File: config.mk
export PLATFORM = asap7
export DESIGN_NAME = ptp_ts_arbiter
export DESIGN_NICKNAME = d
export VERILOG_FILES = /design/src/rtl/ptp_ts_arbiter.sv
export SDC_FILE = /design/constraint.sdc
export NUM_CORES = 1
export LEC_CHECK = 0
export BUFFER_PORTS_ARGS = -buffer_cell BUFx2_ASAP7_75t_R
export CAP_MARGIN = 20
export CORE_ASPECT_RATIO = 1.5
export CORE_MARGIN = 1
export CORE_UTILIZATION = 35
export CORNER = BC
export DETAILED_ROUTE_END_ITERATION = 6
export GPL_ROUTABILITY_DRIVEN = 0
export PLACE_DENSITY = 0.6
export SETUP_SLACK_MARGIN = 40.0
export SLEW_MARGIN = 25
export SYNTH_ARGS = -nofsm -noshare
export SYNTH_HDL_FRONTEND = slang
export SYNTH_SLANG_ARGS = --single-unit
export TNS_END_PERCENT = 1
File: constraint.sdc
# times in ps, capacitances in fF
create_clock -name clk -period 750 [get_ports clk]
set_input_delay 37.5 -clock clk [delete_from_list [all_inputs] [get_ports clk]]
set_output_delay 37.5 -clock clk [all_outputs]
set_load 3 [all_outputs]
File: src/rtl/ptp_ts_arbiter.sv
// Purpose : merges RX/TX ptp_parser timestamp events into one tagged show-ahead queue for the CPU.
// Latency : found pulse -> holding reg at E0, queue write at E1; contention loser waits one more cycle.
// Backpr. : queue full stalls grants; each holding reg absorbs one event, later events are dropped and counted.
//
// Ports:
//   clk, rst               single clock, synchronous active-high reset
//   rx_found / rx_infor    RX parser event pulse and info word (channel 0)
//   tx_found / tx_infor    TX parser event pulse and info word (channel 1)
//   q_rd, q_flush          pop head entry / empty queue and both holding registers
//   cnt_clr                clear both drop counters
//   q_data, q_empty        head entry {ch, infor} (0 when empty), empty flag
//   q_level                entries held, 0..DEPTH
//   rx_drop_cnt/tx_drop_cnt saturating per-channel lost-event counters
//
// Build option: define PTP_TS_ARB_FIXED_PRIO_EN for strict RX-over-TX priority
// (no round-robin pointer); default build arbitrates round-robin.

module ptp_ts_arbiter #(
  parameter int INFOR_W = 48,
  parameter int DEPTH   = 16,
  parameter int AW      = 4,
  parameter int DROP_W  = 8
) (
  input  logic               clk,
  input  logic               rst,
  input  logic               rx_found,
  input  logic [INFOR_W-1:0] rx_infor,
  input  logic               tx_found,
  input  logic [INFOR_W-1:0] tx_infor,
  input  logic               q_rd,
  input  logic               q_flush,
  input  logic               cnt_clr,
  output logic [INFOR_W:0]   q_data,
  output logic               q_empty,
  output logic [AW:0]        q_level,
  output logic [DROP_W-1:0]  rx_drop_cnt,
  output logic [DROP_W-1:0]  tx_drop_cnt
);

  localparam logic [AW:0] LVL_FULL = (AW+1)'(DEPTH);

  logic               rx_hold_vld;
  logic               tx_hold_vld;
  logic [INFOR_W-1:0] rx_hold_dat;
  logic [INFOR_W-1:0] tx_hold_dat;

  logic [INFOR_W:0]   mem [DEPTH];
  logic [AW-1:0]      wr_ptr;
  logic [AW-1:0]      rd_ptr;

  logic               q_full;
  logic               gnt_rx;
  logic               gnt_tx;
  logic               push;
  logic               pop;
  logic [INFOR_W:0]   push_dat;
  logic               rx_drop;
  logic               tx_drop;

  assign q_full  = (q_level == LVL_FULL);
  assign q_empty = (q_level == '0);

  // Grant decision uses registered state only; a same-cycle pop does not
  // open a slot, so there is no write-through when the queue is full.
`ifdef PTP_TS_ARB_FIXED_PRIO_EN
  assign gnt_rx = rx_hold_vld && !q_full;
  assign gnt_tx = tx_hold_vld && !rx_hold_vld && !q_full;
`else
  logic rr_ptr;  // 0: RX wins a tie, 1: TX wins a tie

  assign gnt_rx = !q_full && rx_hold_vld && (!tx_hold_vld || !rr_ptr);
  assign gnt_tx = !q_full && tx_hold_vld && (!rx_hold_vld ||  rr_ptr);

  // A grant suppressed by flush never happened, so the pointer holds.
  always_ff @(posedge clk) begin
    if (rst) begin
      rr_ptr <= 1'b0;
    end else if (push && !q_flush) begin
      rr_ptr <= gnt_rx;
    end
  end
`endif

  assign push     = gnt_rx || gnt_tx;
  assign pop      = q_rd && !q_empty;
  assign push_dat = gnt_tx ? {1'b1, tx_hold_dat} : {1'b0, rx_hold_dat};

  // An event is lost only when its holding reg stays occupied this cycle;
  // events arriving during a flush are discarded silently.
  assign rx_drop = rx_found && rx_hold_vld && !gnt_rx && !q_flush;
  assign tx_drop = tx_found && tx_hold_vld && !gnt_tx && !q_flush;

  assign q_data = q_empty ? '0 : mem[rd_ptr];

  // Holding registers: a grant frees the slot in the same cycle, so a new
  // pulse may refill it without a drop.
  always_ff @(posedge clk) begin
    if (rst || q_flush) begin
      rx_hold_vld <= 1'b0;
      tx_hold_vld <= 1'b0;
      if (rst) begin
        rx_hold_dat <= '0;
        tx_hold_dat <= '0;
      end
    end else begin
      if (rx_found && (!rx_hold_vld || gnt_rx)) begin
        rx_hold_vld <= 1'b1;
        rx_hold_dat <= rx_infor;
      end else if (gnt_rx) begin
        rx_hold_vld <= 1'b0;
      end
      if (tx_found && (!tx_hold_vld || gnt_tx)) begin
        tx_hold_vld <= 1'b1;
        tx_hold_dat <= tx_infor;
      end else if (gnt_tx) begin
        tx_hold_vld <= 1'b0;
      end
    end
  end

  always_ff @(posedge clk) begin
    if (push && !rst && !q_flush) begin
      mem[wr_ptr] <= push_dat;
    end
  end

  always_ff @(posedge clk) begin
    if (rst || q_flush) begin
      wr_ptr  <= '0;
      rd_ptr  <= '0;
      q_level <= '0;
    end else begin
      if (push) wr_ptr <= wr_ptr + 1'b1;
      if (pop)  rd_ptr <= rd_ptr + 1'b1;
      case ({push, pop})
        2'b10:   q_level <= q_level + 1'b1;
        2'b01:   q_level <= q_level - 1'b1;
        default: q_level <= q_level;
      endcase
    end
  end

  // Clear beats a same-cycle increment; counters stick at all-ones.
  always_ff @(posedge clk) begin
    if (rst || cnt_clr) begin
      rx_drop_cnt <= '0;
      tx_drop_cnt <= '0;
    end else begin
      if (rx_drop && (rx_drop_cnt != '1)) rx_drop_cnt <= rx_drop_cnt + 1'b1;
      if (tx_drop && (tx_drop_cnt != '1)) tx_drop_cnt <= tx_drop_cnt + 1'b1;
    end
  end

endmodule
Word-level counts from Yosys, hierarchy flattened:

Memories as Yosys holds them, arrays and structs flattened. A register that Yosys moved wholly into a read port is not among the register bits.
Index checks and enable logic that the tools add are counted.

* memories: 1
* memory bits (writable): 784
* output and inout bits: 71
* bits in registers: 128
* logic and storage cells: 81
* input port bits: 103

Memory list
* mem: depth 16, width 49, rd ports 1, clocked after Yosys merged registers in 1, write ports 1, RTL line 47 `logic [INFOR_W:0] mem [DEPTH];`

* multiplexer cells: 16
* add/sub/neg operators: 6
* reduce and logical (&&, ||, !) cells: 42
* equal/unequal tests: 6

Operators with widths (number)
* $mux W48: 5
* $mux W49: 2
* $logic_and A1 B1 Y1: 18
* $add A8 B1 Y8 const B: 2
* $ne A8 B8 Y1 const B: 2
* $pmux W5 S2: 1
* $reduce_bool A2 Y1: 5
* $logic_not A1 Y1: 9
* $add A4 B1 Y4 const B: 2
* $mux W4: 2
* $logic_or A1 B1 Y1: 7
* $mux W1: 6
* $add A5 B1 Y5 const B: 1
* $eq A5 B5 Y1 const B: 1
* $logic_not A5 Y1: 1
* $sub A5 B1 Y5 const B: 1
* $reduce_and A2 Y1: 2
* $eq A2 B1 Y1 const B: 1
* $eq A2 B2 Y1 const B: 1
* $ne A2 B2 Y1 const B: 1

Depth between registers and ports, before layout:

Gate-level depths: netlist of run 1.

* word-level depth: 9
* gate-level depth with buffers: 11
* gate-level depth less buffers: 9

Least setup slack after synthesis of run 1:

OpenSTA, ideal clock, no wires.

* path kind: register to register
* start point: reg q_level[2]
* end point: reg q_level[4]
* arrival: 234.5 ps
* period minus slack after synthesis: 249.5 ps
* path buffers: 2
* library setup time: 15.1 ps
* data required time: 734.9 ps
* slack: 500.5 ps
* stages on the path, launching flop included: 12
* cells stage by stage: DFFHQNx1 BUFx6f AND4x1 BUFx6f NOR2x1 OA21x2 FAx1 AND2x2 AND3x1 OA21x2 OA21x2 OA21x2

* longest elaborated chain between the ends: 7
* elaborated cells on any way between the ends: 16
* classes of those cells: add/sub: 2; eq/ne: 3; mux: 1; reduce/logical: 10

RTL lines
* from (decl): RTL line 35 `output logic [AW:0] q_level,`
* from (signal assigned): RTL line 136 `2'b10: q_level <= q_level + 1'b1;`
* from (signal assigned): RTL line 137 `2'b01: q_level <= q_level - 1'b1;`
* from (signal assigned): RTL line 138 `default: q_level <= q_level;`
* $eq A5 B5 Y1: RTL line 60 `assign q_full = (q_level == LVL_FULL);`
* $logic_not A1 Y1: RTL line 71, 72
* $logic_and A1 B1 Y1, on equally long branches (2 in a row): RTL line 71, 72
* $logic_or A1 B1 Y1: RTL line 84 `assign push = gnt_rx || gnt_tx;`
* $eq A2 B1 Y1 or $eq A2 B2 Y1 (tied branches): RTL line 135 `case ({push, pop})`
* $pmux W5 S2 or $reduce_bool A2 Y1 (tied branches)

Several ways; a longest one is shown, not always the timed one.
A chain may end at the register's enable or synchronous reset.

==> results of run 1 <==
synth_stat cells:
cell      instances
NOR2x1          431
AND3x1           63
OAI21x1         239
BUFx4             2
AND2x2          369
AO33x2           31
OA21x2          647
AOI211x1          1
OA22x2            1
BUFx5             1
AND4x1            6
OR3x1            26
XOR2x2            1
DFFHQNx1        916
BUFx2           326
BUFx12f           4
AO21x1          787
AOI221x1          2
NAND2x1         480
AO32x1           18
OR4x1            14
OR5x1             9
BUFx6f           22
OA211x2          67
AOI21x1          51
FAx1              1
BUFx4f            6
XNOR2x2           5
OR2x2             6
AND5x1            5
BUFx3            88
NOR3x1            4
AO221x1           2
INVx1           121
worst min-delay path, delay by kind of cell:
family          cells  cell delay (ps)
simple gates        1               11
buf+inv             1               29
compound gates      1               15
stage by stage:
| stage | area, um2 | hold WS, ps | utilization (%) |
|---|---|---|---|
| finish | 661 | 11.3 | 37.6 |
| global route | 661 | 7.69 | 37.6 |
| CTS | 660 | 0.245 | 37.5 |
| detailed placement | 616 | 44.4 | 35.0 |
| global placement | 616 | 44.5 | 35.0 |
| floorplan | 619 | 43.1 | - |
cell families (layout without fill, tap and decap cells):
| group | count (synthesis) | in the layout | synth area share [%] |
|---|---|---|---|
| adders and majority gates | 1 | 1 | 0.0330 |
| DFF | 916 | 916 | 43.1 |
| buffers and inverters | 570 | 716 | 6.79 |
| xor gates and xnor gates | 6 | 6 | 0.155 |
| and+or+nand+nor | 1413 | 1413 | 20.1 |
| AOI/OAI and AO/OA | 1846 | 1846 | 29.7 |
path summary, 6_finish.rpt:
kind | to | depth (start not counted) | slack, ps | from
hold reg to reg | mem[6][44] | 2 | 45 | mem[6][44]
hold / removal | rx_hold_dat[36] | 3 | 11 | rst
setup / recovery | q_data[0] | 7 | 234 | flop
setup reg to reg | mem[4][46] | 7 | 331 | q_level[2]
area by class of cell:
type                    count  area share (%)
multi-input cells        3266            47.0
flip-flops and latches    916            40.4
repair buffers            521            6.31
clock buffers              65            3.21
well taps                 476            2.10
inverters                 121           0.811
clock inverters             9           0.172
layer usage:
metal  global-route usage, %  vias to the layer above  wire, um
M1                         -                    16172         -
M2                      20.2                    23419      5810
M3                      17.4                     1627      6730
M4                      1.53                      120       983
M5                     0.984                        0       173
M6                         0                        0         0
M7                         0                        -         0
power by group through the flow:
stage	clock network [mW]	logic, mW	registers (mW)
after global placement	0	0.600	2.11
final	1.49	0.634	2.05
after global routing	1.55	0.667	2.06
after floorplan	0	0.526	2.10
after detailed placement	0	0.601	2.11
after CTS	1.51	0.636	2.05
sequential cells by signal, indices dropped and copies added, names as in the netlist, named ones only:
register     cells
tx_drop_cnt      8
rx_hold_vld      1
tx_hold_vld      1
q_level          5
mem            784
rd_ptr           4
rx_hold_dat     48
rr_ptr           1
tx_hold_dat     48
wr_ptr           4
rx_drop_cnt      8
what timing repair did:
action,CTS,global route
hold buffers,292,0
endpoints found under the hold margin,109,0
setup buffers,0,0
==> run metrics, run 1 <==
Worst-Margin Slew 249 ps; Critical Path RT 713 ps; Post-Layout Cell Count 5374; top cell type's share of synthesized area 43.1%; fin crit share 68.8%; fmax 1940 MHz; Via Count 41338; die area 1940 um2; Register Area 267 um2; Final ANT Viol Nets 0; Ant. Diodes 0; largest net degree at the start of global routing 129; Slowest-stage cell, CP DFFHQNx3; final WL 13.7 mm; RSZ-0062 raised after global routing no; flops & latches, synth 916; post-route minimum period 516 ps; hold crit path type primary input to flop; most frequent CP cell BUFx6f; PwrDens 6320 nW/um2; warnings from Yosys 1; synthesized area 619 um2; Top Ports 174; H-tree depth 2; commonest cells after routing, fill and taps aside DFFHQNx1, AO21x1, OA21x2; Worst-Skew Late Latency 72 ps; Initial Util 35.2%; Setup WS post-layout 234 ps; Final Slew Violations 0; crit path launch type flop; Die W 36.3 um; Initial DRT Pass Iterations 4; TritonCTS buffer count 43; Psw 1.02 mW; Synth area leader DFFHQNx1; combinational power share 15.2%; sw frac 24.3%; std cell rows 190; TNS Setup 0 ps; CTS tree built; Max clock buf depth 3; final setup vio count 0; Fin. Hold Viols 0; share of cells above drive strength 1 35.6%; Root Driver BUFx16f; worst vdd ir 2.89 mV; DRC Markers 0; Buffers on Ports 173; synthesis-to-finish area growth 6.85%; GRT Overall Usage 8.30%; Die H 53.5 um; sequential fraction of the synthesis area 43.1%; synthesized area per cell 0.130 um2; worst-path maximum fanout 128; fillcell total 8019; clock sinks 916; routed wirelength normalized by instance count 2.55 um; Netlist cell types 34; Nets 4973; Mapped Cells 4752; PnR Total Power 4.18 mW; first-pass GRT wire length 20.7 mm; number of global-route vias before repair 37204; Crit. End Element output pin; Internal Power 3.16 mW; Slew HR 22.1%; Reg power frac 49.1%; Post-Syn Nets 4856; global route overflow 0; slowest stage delay, CP 88 ps; Worst-path clk slew 16 ps; area of the multi-input gates 311 um2; WP buf/inv 3; initial drt markers 792; CP Class flop to output pin; clock power share 35.7%; drt via density 7.69; static leakage 439 nW; Max-cap violations 0; DP HPWL 7.48 mm; Worst path top cell family by delay buffers and inverters; Post-CTS Resized 0; Critical Path AT 479 ps; worst path cell trace BUFx6f -> BUFx6f -> OA211x2 -> OR3x1 -> OA21x2 -> AO32x1 -> BUFx2; Inst Count DP 5003; Setup Skew 8.95 ps; status complete, no violations; most common cell after layout, fill and taps aside DFFHQNx1; synth top area cells DFFHQNx1, AO21x1, OA21x2; dpl ws 306 ps; CORE AREA 1760 um2
No activity file was read; power rests on OpenSTA's default activity.
==> inputs of run 2 (changes only) <==
--- a/config.mk
+++ b/config.mk
@@ -5,6 +5,7 @@
 export SDC_FILE = /design/constraint.sdc
 export NUM_CORES = 1
 export LEC_CHECK = 0
+export ABC_AREA = 1
 export BUFFER_PORTS_ARGS = -buffer_cell BUFx2_ASAP7_75t_R
 export CAP_MARGIN = 20
 export CORE_ASPECT_RATIO = 1.5
@@ -13,7 +14,7 @@
 export CORNER = BC
 export DETAILED_ROUTE_END_ITERATION = 6
 export GPL_ROUTABILITY_DRIVEN = 0
-export PLACE_DENSITY = 0.6
+export PLACE_DENSITY = 0.62
 export SETUP_SLACK_MARGIN = 40.0
 export SLEW_MARGIN = 25
 export SYNTH_ARGS = -nofsm -noshare
==> constraint.sdc (replaced) <==
# times in ps, capacitances in fF
create_clock -name clk -period 450 [get_ports clk]
set_input_delay 22.5 -clock clk [delete_from_list [all_inputs] [get_ports clk]]
set_output_delay 22.5 -clock clk [all_outputs]
set_load 3 [all_outputs]
==> run 2 against run 1 <==
Final cell count up 2.9%. Worst setup slack worse by 180 ps. Critical path depth up 1. Cell area up 6.1%. Sequential share of layout area down 2.3 points.
==> run metrics, run 2 <==
status complete, no violations; fmax 2520 MHz; PnR Total Power 6.70 mW (+60%); Post-CTS Repair Setup Buffers 0 (unchanged); combinational power share 11.7% (-3.5 points); cell area after placement 647 um2 (+4.9%); post-route minimum period 396 ps; DRC Markers 0 (unchanged); Critical Path AT 374 ps (-105 ps); first-pass GRT wire length 21.8 mm (+5.1%); Critical Path RT 428 ps (-285 ps); Biggest register mem; Synth async-reset ratio 0% (unchanged); global route overflow 0 (unchanged); sequential fraction of the synthesis area 41.8% (-1.4 points); synth top area cells DFFHQNx1, OAI21x1, NAND2x1; top cell type's share of synthesized area 41.8% (-1.4 points); worst-path maximum fanout 83 (-35%); most frequent CP cell AOI21x1; post-route cell area 702 um2 (+6.1%); Mapped Cells 4655 (-2.0%); share of cells above drive strength 1 22.4% (-13 points); Max-cap violations 0 (unchanged); most used routing layer M2; Top Ports 174 (unchanged); synthesis-to-finish area growth 9.73%; flops & latches, synth 916 (unchanged); number of global-route vias before repair 39201 (+5.4%); GRT Overall Usage 8.45% (+0.15 points); drt via density 7.63 (-0.86%); Worst-path clk slew 16 ps (about the same); Fin. Hold Viols 0 (unchanged); fin crit share 88.1%; most common cell in the netlist OAI21x1; Setup Skew 11.2 ps (+2.21 ps); warnings from Yosys 1 (unchanged); worst path cell trace BUFx6f -> BUFx16f -> AND2x2 -> OA21x2 -> AOI21x1 -> OAI21x1 -> AOI21x1 -> BUFx2; Final Slew Violations 0 (unchanged); CORE AREA 1810 um2 (+3.2%); complex-gate fraction of the synthesized area 33.5% (+3.7 points); Slew HR 20.0% (-2.1 points); H-tree depth 2 (unchanged); adder-cell area share of the yosys netlist 0.0319% (-0.0010 points); Largest register FFs 784 (unchanged); XOR/XNOR Fraction of Synth Area 0.226% (+0.070 points); std cell rows 193 (+1.6%); commonest cells after routing, fill and taps aside OAI21x1, DFFHQNx1, NAND2x1; clock sinks 916 (unchanged); Via Count 42171 (+2.0%); Post-Syn Nets 4759 (-2.0%); final core occ 38.7% (+1.0 points); GR Layer Usage M2 19.7% (-0.50 points); Buffers on Ports 173 (unchanged); synthesized area 639 um2 (+3.3%); Reg power frac 49.4% (+0.3 points); synthesized area per cell 0.137 um2 (+5.4%); Nets 5121 (+3.0%); Initial DRT Pass Iterations 4 (unchanged); TNS Setup 0 ps (unchanged); Internal Power 5.08 mW (+61%); Initial Util 35.2% (about the same); Slowest-stage cell, CP DFFHQNx3; dominant synthesized flop cell DFFHQNx1; Synth area leader DFFHQNx1; static leakage 500 nW (+14%); Final ANT Viol Nets 0 (unchanged); Root Driver BUFx16f; die area 2010 um2 (+3.1%); largest family of logic cells by synthesized area compound AO/OA/AOI/OAI gates; CP Class flop to output pin; Worst path top cell family by delay buffers and inverters; final setup vio count 0 (unchanged); CTS tree built; Die W 36.9 um (+1.5%); GR Util M3 18.7% (+1.3 points); Die H 54.3 um (+1.6%); RSZ-0062 raised after global routing no; largest net degree at the start of global routing 146 (+13%); worst vdd ir 4.75 mV (+65%); DP HPWL 9.04 mm (+21%); simple-gate area share of the yosys netlist 18.5% (-1.7 points); clock power share 38.9% (+3.2 points); Max clock buf depth 3 (unchanged); Netlist cell types 29 (-15%); most frequent cells after synthesis OAI21x1, DFFHQNx1, NAND2x1; crit path launch type flop; sw frac 24.2% (-0.11 points); GRT M4 Usage 1.24% (-0.29 points); slowest stage delay, CP 61 ps (-27 ps); final WL 14.3 mm (+4.2%); hold crit path type primary input to flop; Crit. End Element output pin; PwrDens 9550 nW/um2 (+51%); Top Registers mem: 784 flops, rx_hold_dat: 48 flops, tx_hold_dat: 48 flops; Psw 1.62 mW (+60%); most common cell after layout, fill and taps aside OAI21x1; Ant. Diodes 0 (unchanged); initial drt markers 745 (-5.9%); WP buf/inv 3 (unchanged); routed wirelength normalized by instance count 2.58 um (+1.2%); TritonCTS buffer count 43 (unchanged); Worst-Margin Slew 256 ps (+6.79 ps); Worst-Skew Late Latency 74 ps (+2 ps)
run 2: cell count changes in the layout (fill, tap and decap cells not counted), moves of 48 or more:
cell / before / now
BUFx3: 27 / 84
AND3x1: 63 / 11
AOI21x1: 51 / 216
NOR2x1: 431 / 136
NAND2x1: 478 / 818
AND2x2: 369 / 157
OA22x2: 1 / 49
OAI21x1: 239 / 984
NAND3x1: 0 / 96
INVx1: 118 / 52
OA211x2: 67 / 0
OA21x2: 647 / 57
AO21x1: 787 / 680
BUFx2: 472 / 606
run 2: cells by family (layout without fill, tap and decap cells):
| kind of cell | after synthesis | in the layout |
|---|---|---|
| AND/OR/NAND/NOR | 1249 | 1249 |
| buffers and inverters | 483 | 875 |
| AO/OA/AOI/OAI | 1997 | 1997 |
| adder cells (fa/ha/maj) | 1 | 1 |
| XOR/XNOR | 9 | 9 |
| flip-flops | 916 | 916 |
run 2: layout make-up:
| class | instances | area [um2] |
|---|---|---|
| clock inverters | 5 | 0.452 |
| multi-input cells | 3256 | 334 |
| flip-flops and latches | 916 | 267 |
| well taps | 483 | 14.1 |
| clock buffers | 70 | 23.2 |
| repair buffers | 743 | 60.2 |
| fillers | 8304 | 1110 |
| inverters | 57 | 2.60 |
run 2: worst min-delay path: stages:
cell and delay (ps):
BUFx2 10, BUFx2 12, BUFx2 13, NAND3x1 9
BUFx2 13, OAI21x1 5, BUFx2 12
run 2: timing repair:
item	CTS	global route
resized for setup	0	0
hold buffers	426	0
endpoints found under the hold margin	122	0
run 2: per-stage QoR:
step	setup slack [ps]	std cells	hold WS (ps)
after global placement	109	5028	33.9
after floorplan	186	4655	26.7
after CTS	54.0	5529	0.528
after global routing	41.0	5530	7.98
final	53.8	5530	13.3
after detailed placement	104	5028	34.1
run 2: path summary, 6_finish.rpt:
path,endpoint,from,depth (start not counted),slack (ps)
worst min register to register,mem[1][31],mem[1][31],1,34
worst min-delay path,rx_hold_dat[40],rx_infor[40],7,13
worst max-delay path,q_data[24],flop,8,54
worst max register to register,mem[5][48],rx_hold_vld,9,84
run 2: per-layer routing:
metal / share of wire, % / wire length [um] / vias up
M7: 0.042 / 6 / -
M6: 0 / 0 / 2
M5: 1.2 / 176 / 2
M4: 6.5 / 928 / 123
M3: 52 / 7470 / 1607
M2: 40 / 5680 / 24035
M1: - / - / 16402
run 2: power groups by stage:
stage	registers, mW	clock network, mW	logic [mW]
final	3.31	2.60	0.787
after floorplan	3.42	0	0.581
after detailed placement	3.43	0	0.719
after CTS	3.32	2.63	0.789
after global routing	3.31	2.71	0.824
after global placement	3.42	0	0.717
